<file path="config.mk">
export PLATFORM = ihp-sg13g2
export DESIGN_NAME = ls_sequencer
export DESIGN_NICKNAME = d
export VERILOG_FILES = /design/src/rtl/ls_sequencer.sv
export SDC_FILE = /design/constraint.sdc
export NUM_CORES = 1
export LEC_CHECK = 0
export BUFFER_PORTS_ARGS = -buffer_cell sg13g2_buf_2
export CAP_MARGIN = 20
export CORE_UTILIZATION = 54
export DETAILED_ROUTE_END_ITERATION = 12
export PLACE_DENSITY_LB_ADDON = 0.15
export SYNTH_ARGS = -nofsm -noshare
export SYNTH_HDL_FRONTEND = slang
export SYNTH_SLANG_ARGS = --single-unit
</file>
<file path="constraint.sdc">
create_clock -name clock -period 1.9 [get_ports clock]
set_input_delay 0 -clock clock [delete_from_list [all_inputs] [get_ports clock]]
set_output_delay 0 -clock clock [all_outputs]
set_load 0.02 [all_outputs]
</file>
<file path="src/rtl/ls_sequencer.sv">
`default_nettype none
// ============================================================================
// Module      : ls_sequencer
// Description : Moore control sequencer for a load/store datapath. Runs the
//               instruction fetch (T0..T2), the base+offset address
//               calculation (T3..T4) and the ld / ldi / st execution steps
//               (T5..T7). It stretches memory accesses with wait states and
//               raises a sticky fault when memory never answers.
// Revision    : 1.0 - initial release
// ----------------------------------------------------------------------------
// Ports
//   clock     in   1  rising-edge clock
//   clear     in   1  asynchronous active-low reset
//   start     in   1  begin one instruction (sampled in IDLE only)
//   opcode    in   5  IR[31:27], valid from T3 onward
//   mem_ready in   1  memory access completes this cycle
//   fault_ack in   1  releases FAULT back to IDLE
//   ctrl      out 16  datapath strobes
//   ALUCode   out  5  ALU operation select
//   busy      out  1  high outside IDLE and FAULT
//   done      out  1  one-cycle completion pulse
//   illegal   out  1  qualifies done: opcode was not recognised
//   fault     out  1  memory timeout, held until fault_ack
//   state     out  4  current state encoding (debug)
// ============================================================================
module ls_sequencer #(
    parameter logic [4:0] ALU_INCPC = 5'b11111,
    parameter logic [4:0] ALU_ADD   = 5'b00011,
    parameter logic [4:0] OPC_LD    = 5'b00000,
    parameter logic [4:0] OPC_LDI   = 5'b00001,
    parameter logic [4:0] OPC_ST    = 5'b00010,
    parameter int         MAX_WAIT  = 15
) (
    input  logic        clock,
    input  logic        clear,
    input  logic        start,
    input  logic [4:0]  opcode,
    input  logic        mem_ready,
    input  logic        fault_ack,
    output logic [15:0] ctrl,
    output logic [4:0]  ALUCode,
    output logic        busy,
    output logic        done,
    output logic        illegal,
    output logic        fault,
    output logic [3:0]  state
);

    // ctrl bit positions
    localparam int c_PCOUT    = 0;
    localparam int c_MARIN    = 1;
    localparam int c_ZIN      = 2;
    localparam int c_ZLOOUT   = 3;
    localparam int c_PCIN     = 4;
    localparam int c_MEMREAD  = 5;
    localparam int c_MDRIN    = 6;
    localparam int c_MDROUT   = 7;
    localparam int c_IRIN     = 8;
    localparam int c_GRB      = 9;
    localparam int c_ROUT     = 10;
    localparam int c_YIN      = 11;
    localparam int c_COUT     = 12;
    localparam int c_MEMWRITE = 13;
    localparam int c_GRA      = 14;
    localparam int c_RIN      = 15;

    localparam logic [7:0] c_MAX_WAIT = 8'(MAX_WAIT);

    typedef enum logic [3:0] {
        S_IDLE  = 4'd0,
        S_T0    = 4'd1,
        S_T1    = 4'd2,
        S_T2    = 4'd3,
        S_T3    = 4'd4,
        S_T4    = 4'd5,
        S_T5    = 4'd6,
        S_T6    = 4'd7,
        S_T7    = 4'd8,
        S_DONE  = 4'd9,
        S_FAULT = 4'd10
    } state_t;

    state_t      r_state;
    state_t      w_next;
    logic [7:0]  r_wait;
    logic [4:0]  r_op;
    logic        w_known;
    logic        w_wait_max;
    logic        w_in_wait;

    // Strobes for a given state. T5..T7 depend on the instruction, which is
    // always taken from the opcode latched at the end of T3.
    function automatic logic [15:0] f_ctrl(input state_t s, input logic [4:0] op);
        logic [15:0] v;
        v = '0;
        case (s)
            S_T0: begin
                v[c_PCOUT] = 1'b1; v[c_MARIN] = 1'b1; v[c_ZIN] = 1'b1;
            end
            S_T1: begin
                v[c_ZLOOUT] = 1'b1; v[c_PCIN] = 1'b1;
                v[c_MEMREAD] = 1'b1; v[c_MDRIN] = 1'b1;
            end
            S_T2: begin
                v[c_MDROUT] = 1'b1; v[c_IRIN] = 1'b1;
            end
            S_T3: begin
                v[c_GRB] = 1'b1; v[c_ROUT] = 1'b1; v[c_YIN] = 1'b1;
            end
            S_T4: begin
                v[c_COUT] = 1'b1; v[c_ZIN] = 1'b1;
            end
            S_T5: begin
                v[c_ZLOOUT] = 1'b1;
                if (op == OPC_LDI) begin
                    v[c_GRA] = 1'b1; v[c_RIN] = 1'b1;
                end else begin
                    v[c_MARIN] = 1'b1;
                end
            end
            S_T6: begin
                if (op == OPC_LD) begin
                    v[c_MEMREAD] = 1'b1; v[c_MDRIN] = 1'b1;
                end else begin
                    v[c_MEMWRITE] = 1'b1; v[c_GRA] = 1'b1; v[c_ROUT] = 1'b1;
                end
            end
            S_T7: begin
                v[c_MDROUT] = 1'b1; v[c_GRA] = 1'b1; v[c_RIN] = 1'b1;
            end
            default: v = '0;
        endcase
        return v;
    endfunction

    function automatic logic [4:0] f_alu(input state_t s);
        logic [4:0] a;
        case (s)
            S_T0:    a = ALU_INCPC;
            S_T4:    a = ALU_ADD;
            default: a = 5'b00000;
        endcase
        return a;
    endfunction

    assign w_known    = (opcode == OPC_LD) || (opcode == OPC_LDI) || (opcode == OPC_ST);
    assign w_wait_max = (r_wait == c_MAX_WAIT);
    assign w_in_wait  = (r_state == S_T1) || (r_state == S_T6);

    always_comb begin
        w_next = r_state;
        case (r_state)
            S_IDLE:  if (start) w_next = S_T0;
            S_T0:    w_next = S_T1;
            S_T1: begin
                if (mem_ready)       w_next = S_T2;
                else if (w_wait_max) w_next = S_FAULT;
            end
            S_T2:    w_next = S_T3;
            S_T3:    w_next = w_known ? S_T4 : S_DONE;
            S_T4:    w_next = S_T5;
            S_T5:    w_next = (r_op == OPC_LDI) ? S_DONE : S_T6;
            S_T6: begin
                if (mem_ready)       w_next = (r_op == OPC_LD) ? S_T7 : S_DONE;
                else if (w_wait_max) w_next = S_FAULT;
            end
            S_T7:    w_next = S_DONE;
            S_DONE:  w_next = S_IDLE;
            S_FAULT: if (fault_ack) w_next = S_IDLE;
            default: w_next = S_IDLE;
        endcase
    end

    // Outputs are registered from the next state so that each one is a pure
    // function of the state the machine is in during that cycle.
    always_ff @(posedge clock or negedge clear) begin
        if (!clear) begin
            r_state <= S_IDLE;
            r_wait  <= 8'd0;
            r_op    <= 5'd0;
            ctrl    <= 16'd0;
            ALUCode <= 5'd0;
            busy    <= 1'b0;
            done    <= 1'b0;
            illegal <= 1'b0;
            fault   <= 1'b0;
        end else begin
            r_state <= w_next;

            if (r_state == S_T3) r_op <= opcode;

            // Counter restarts on entering a wait-capable state and counts
            // cycles spent there without mem_ready.
            if ((w_next != r_state) && ((w_next == S_T1) || (w_next == S_T6)))
                r_wait <= 8'd0;
            else if (w_in_wait && !mem_ready)
                r_wait <= r_wait + 8'd1;

            ctrl    <= f_ctrl(w_next, r_op);
            ALUCode <= f_alu(w_next);
            busy    <= (w_next != S_IDLE) && (w_next != S_FAULT);
            done    <= (w_next == S_DONE);
            illegal <= (r_state == S_T3) && !w_known;
            fault   <= (w_next == S_FAULT);
        end
    end

    assign state = r_state;

endmodule
`default_nettype wire
</file>
==> results of run 1 <==
[final cells by class]
class                   instances  area share, %
flip-flops and latches         35           47.4
repair buffers                 55           14.5
clock buffers                   9           3.61
inverters                       8           1.20
multi-input cells             111           32.5
clock inverters                 5          0.752
[final timing paths]
path	from	to	slack [ns]
min in group clock	mem_ready	ctrl[8]	0.06
hold reg to reg	r_op[4]	r_op[4]	0.34
setup / recovery	state[1]	r_wait[2]	0.24
setup reg to reg	state[1]	r_wait[2]	0.24
max in group asynchronous	clear	r_op[2]	1.44
hold / removal	clear	fault	0.02
[report_power, final]
part           total (mW)  internal [mW]  switching (mW)
registers            1.42           1.32          0.0932
clock network       0.351          0.181           0.170
logic               0.819          0.338           0.481
total                2.59           1.84           0.745
[sequential cells by signal (all words and copies together), names as in the netlist]
register	flops
r_op	5
r_wait	8
busy	1
illegal	1
fault	1
done	1
ctrl	13
state	4
ALUCode	1
[worst register-to-register path, stage delays in order (launching register included)]
cell and delay [ns]:
dfrbpq_1 0.27, buf_1 0.17, nor2_1 0.09, a221oi_1 0.24
o21ai_1 0.16, or4_1 0.29, a22oi_1 0.11, buf_2 0.17
nor2_2 0.06
[cell families after synthesis]
kind of cell,count (synthesis),synth area share [%]
simple gates,79,25.3
flops,35,56.1
buf+inv,20,5.46
compound gates,18,5.93
xor+xnor,9,4.27
mux,5,2.97
[Yosys cell counts]
cell type  number  area (µm²)
xor2_1          4        58.1
nand3_1         5        45.4
nor4_2          1        21.8
and2_1          6        54.4
xnor2_1         5        72.6
or3_1           1        12.7
nor4_1          4        43.5
nand4_1         2        21.8
or2_1           4        36.3
o21ai_1         8        72.6
nor2_1         12        87.1
nor2b_2         1        12.7
nor3_1          5        45.4
and4_1          3        43.5
nand3b_1        2        25.4
dfrbpq_1       35        1710
a22oi_1         4        43.4
and3_1          2        25.4
a21oi_1         4        36.3
nor2_2          8        87.1
a221oi_1        2        29.0
mux2_1          5        90.7
or4_1           3        43.5
buf_4           5        72.6
nor2b_1         5        45.4
inv_1           8        43.5
buf_1           7        50.8
nand2_1         8        58.1
nand2b_1        6        54.4
nand2_2         1        10.9
[repair_timing]
action / in CTS / in global routing
hold buffers: 6 / 0
endpoints found under the hold margin: 8 / 0
gates resized for setup: 0 / 1
setup endpoints to repair: 0 / 8
[per-stage QoR]
step                hold WS [ns]  power [mW]  cell area, µm²
global placement           0.198        2.22            3360
finish                    0.0166        2.59            3620
floorplan                 0.0970        2.00            3060
CTS                       0.0108        2.60            3620
global route             0.00467        2.73            3620
detailed placement         0.204        2.24            3360
[per-layer routing]
| metal | track usage, % | up-vias |
|---|---|---|
| Metal1 | - | 700 |
| Metal2 | 17.6 | 584 |
| Metal3 | 9.46 | 24 |
| Metal4 | 0 | 0 |
| Metal5 | 0 | - |
==> metrics.cfg, run 1 <==
[routing]
drcViolationCount=0
via_per_inst=5.87
wl_metal4_um=125
drt-metal2-wl_um=2950
wirelength_um=5310
num_vias=1308
dr_wl_metal3_um=2240
drt-initial-drc-count=72
maxUsedRoutingLayer=Metal4
routedWlPerCell_um=23.8
antenna_left=0
drt_first_pass_iters=5

[cells_and_area]
final_cells=223
final_nets=230
syn2layout_area_growth_pct=18.3
diodes=0
filler_cell_count=267
finish.utilization_pct=67.3
multi_input_area_um2=1180
final_common_cell=buf_2
drive_gt1_share_pct=26.5
seqCellArea_um2=1710
most-common-layout-cells=buf_2, dfrbpq_1, inv_1

[pwr]
p_leak_nw=131
ir_drop_v=0.00428
power.density_nw_per_um2=715

[sta]
hold_violations=0
final.setup_skew_ns=0.00364
tns_ns=0
max_freq_ghz=0.603
rsz0062_at_grt=false
period_minus_slack_ns=1.66
slew_headroom_pct=89.6
period_share_pct=87.3
fin_ws_ns=0.242
drv_fanout=0
finalSetupViolations=0
final_max_slew_viol_count=0
worstMarginPinSlew_ns=0.261

[logic_synthesis]
ys_warn_count=1
syn_area_per_cell_um2=18.4
syn_inst=166
postSynthRegisterBits=35
synth_cell_type_count=30
seq_area_frac_synth_pct=56.1
synth_area_um2=3060
synth_nets=176

[clock_network]
cts_buffer_depth=2
clk_latency_ns=0.22
cts_setup_buffers=0
cts_inserted_buffers=9
cts.clk_slew.worst_paths_ns=0.04
root_buffer=buf_4
cts_tree=done
ctsHtreeMaxLevel=3
cts_sinks=35

[hold_path]
hp-class=in -> async

[floorplan]
die_h_um=110
nWellTaps=0
start_util_pct=56.9
core-area_um2=5380
pin_count=39
rows=19
dieArea_um2=12200
fp.dieW_um=110

[critical_path]
start_kind=flip-flop
cp_cell_sequence=buf_1 > nor2_1 > a221oi_1 > o21ai_1 > or4_1 > a22oi_1 > buf_2 > nor2_2
cp.depth=8
path_class=reg -> reg
reg2regPathDepth=8
cp_data_required_time_ns=2.01
slowest_delay_ns=0.29
end_kind=flip-flop
arrival_ns=1.77
path_delay_family=compound AO/OA/AOI/OAI gates
path_buf_inv=2
path_max_fanout=8
slowest_stage=or4_1

[placement]
dp_hpwl_um=4130
port_buffers=38
dp_slack_ns=0.198
dpl.cell_count=203
gp_congestion=0.483

[global_route]
grt_first_pass_wirelength_um=8530
grt_pass1_vias=1322
grtUsageTotal_pct=6.50
grt_start_max_net_pins=9
grt_overflow=0
antenna_found_initial=0

[status]
status=completed

[job]
maxCapViolations=0

(Power assumes the default switching activity.)
==> run 2: changes to the inputs <==
--- a/config.mk
+++ b/config.mk
@@ -9,7 +9,7 @@
 export CAP_MARGIN = 20
 export CORE_UTILIZATION = 54
 export DETAILED_ROUTE_END_ITERATION = 12
-export PLACE_DENSITY_LB_ADDON = 0.15
+export PLACE_DENSITY = 0.9
 export SYNTH_ARGS = -nofsm -noshare
 export SYNTH_HDL_FRONTEND = slang
 export SYNTH_SLANG_ARGS = --single-unit
==> run 2 against run 1 <==
Setup slack worse by 0.054 ns. Sequential share of layout area down 0.12 points. Clock skew up 0.0014 ns. Total power down 0.61%. Critical path depth unchanged. Global-route usage about the same. Highest routed layer unchanged. Die area unchanged. Cell count unchanged. Wire length up 0.49%. Maximum frequency down 3.2%. First-iteration DRC count up 110%. Clock power down 3%.
==> metrics.cfg, run 2 (synthesized netlist as in run 1, its figures left out) <==
[status]
status=completed

[critical_path]
start_kind=flip-flop
arrival_ns=1.81  ; +0.04 ns
reg2reg_slack_ns=0.19  ; -0.05 ns
end_kind=flip-flop
path_class=reg -> reg
cp_data_required_time_ns=2.00  ; about the same
path_max_fanout=8  ; unchanged

[cells_and_area]
filler_cell_count=254  ; -4.9%
multi_input_area_um2=1180  ; unchanged
syn2layout_area_growth_pct=18.6
seqCellArea_um2=1710  ; unchanged
final_cells=223  ; unchanged
final_nets=230  ; unchanged
largest_register_ff_count=13  ; unchanged
diodes=0  ; unchanged
top_register=ctrl
most-common-layout-cells=buf_2, dfrbpq_1, inv_1
drive_gt1_share_pct=26.5  ; unchanged
final_common_cell=buf_2
reg_top3=ctrl: 13 flops, r_wait: 8 flops, r_op: 5 flops

[pwr]
power.density_nw_per_um2=709  ; -0.86%
p_switching_mw=0.733  ; -1.6%
pwr-share-clk_pct=13.3  ; -0.3 points
p_sw_share_pct=28.5  ; -0.29 points
combPwrFrac_pct=31.4  ; -0.2 points
seq_power_share_pct=55.4  ; +0.6 points
p_total_mw=2.57  ; -0.61%
ir_drop_v=0.00344  ; -20%
internal_power_mw=1.84  ; -0.21%
p_leak_nw=133  ; +1.4%

[sta]
final.setup_skew_ns=0.00509  ; +0.00144 ns
max_freq_ghz=0.584  ; -3.2%
rsz0062_at_grt=false
worst_hold_slack_ns=0.0630  ; +0.0465 ns
tns_ns=0  ; unchanged
drv_fanout=0  ; unchanged
period_share_pct=90.1  ; +2.9 points
finalSetupViolations=0  ; unchanged
worstMarginPinSlew_ns=0.267  ; +0.00521 ns
fin_ws_ns=0.188  ; -0.0543 ns
slew_headroom_pct=89.4  ; -0.21 points
hold_violations=0  ; unchanged
final_max_slew_viol_count=0  ; unchanged
period_minus_slack_ns=1.71  ; +0.0543 ns

[placement]
dp_hpwl_um=3980  ; -3.8%
gp_congestion=0.470  ; -2.6%
dp_slack_ns=0.241  ; +0.0432 ns
port_buffers=38  ; unchanged
dpl.cell_count=202  ; -0.49%

[clock_network]
ctsHtreeMaxLevel=3  ; unchanged
cts_inserted_buffers=9  ; unchanged
cts.clk_slew.worst_paths_ns=0.04  ; about the same
cts_tree=done
ctsHoldBuffers=6  ; unchanged
cts_buffer_depth=2  ; unchanged
clk_latency_ns=0.22  ; about the same
cts_setup_buffers=0  ; unchanged
root_buffer=buf_4
cts_sinks=35  ; unchanged
post_cts_resized=0  ; unchanged

[hold_path]
hp-class=in -> reg

[routing]
antenna_left=0  ; unchanged
wirelength_um=5330  ; +0.49%
drcViolationCount=0  ; unchanged
drt-initial-drc-count=150  ; +110%
routedWlPerCell_um=23.9  ; +0.49%
via_per_inst=6.00  ; +2.4%
drt_first_pass_iters=4  ; -1
num_vias=1339  ; +2.4%

[global_route]
grt_pass1_vias=1355  ; +2.5%
grt_first_pass_wirelength_um=8490  ; -0.52%
grt.metal3_usage_pct=8.78  ; -0.68 points
grt_use_metal4_pct=1.27  ; +1.3 points
grtUsageTotal_pct=6.47  ; -0.025 points
grt_start_max_net_pins=9  ; unchanged
grt_use_metal2_pct=17.1  ; -0.48 points
top_usage_layer=Metal2
grt_overflow=0  ; unchanged
antenna_found_initial=0  ; unchanged

[floorplan]
pin_count=39  ; unchanged
start_util_pct=56.9  ; unchanged
rows=19  ; unchanged
core-area_um2=5380  ; unchanged
fp.dieW_um=110  ; unchanged
nWellTaps=0  ; unchanged
dieArea_um2=12200  ; unchanged
die_h_um=110  ; unchanged

[job]
maxCapViolations=0  ; unchanged

-- run 2: power by group through the flow --
stage / Sequential, mW / Clock (mW) / Combinational [mW]
final: 1.42 / 0.342 / 0.807
after detailed placement: 1.43 / 0 / 0.799
after global routing: 1.44 / 0.384 / 0.889
after global placement: 1.43 / 0 / 0.781
after floorplan: 1.49 / 0 / 0.512
after CTS: 1.42 / 0.352 / 0.808
-- run 2: final cells by class --
cell class	count	area share [%]
timing repair buffer	55	14.7
inverter	8	1.20
clock inverter	5	0.750
sequential	35	47.3
clock buffer	9	3.60
multi-input combinational	111	32.5
-- run 2: routing by layer --
layer,vias up,wire length (µm)
Metal2,574,2860
Metal1,700,-
Metal3,65,2050
Metal5,-,0
Metal4,0,427
-- run 2: worst max-delay path: stages (launching register included) --
cell and delay, ns:
dfrbpq_1 0.21, nor4_1 0.19, a21oi_1 0.13, a22oi_1 0.17, nand3_1 0.17, or4_1 0.28, a22oi_1 0.12, buf_1 0.25
nor2_2 0.08
-- run 2: path summary, 6_finish.rpt --
path | cells after the start | endpoint | from
worst max-delay path | 8 | r_wait[5] | r_wait[6]
worst max register to register | 8 | r_wait[5] | r_wait[6]
min in group asynchronous | 2 | done | clear
max in group asynchronous | 4 | ctrl[1] | clear
worst min-delay path | 3 | ctrl[8] | mem_ready
worst min register to register | 1 | r_op[1] | r_op[1]
-- run 2: per-stage QoR --
stage,util (%),area (µm²)
6_report,67.4,3630
5_1_grt,67.4,3630
4_1_cts,67.1,3610
3_5_place_dp,62.4,3350
3_3_place_gp,62.4,3350
2_1_floorplan,-,3060
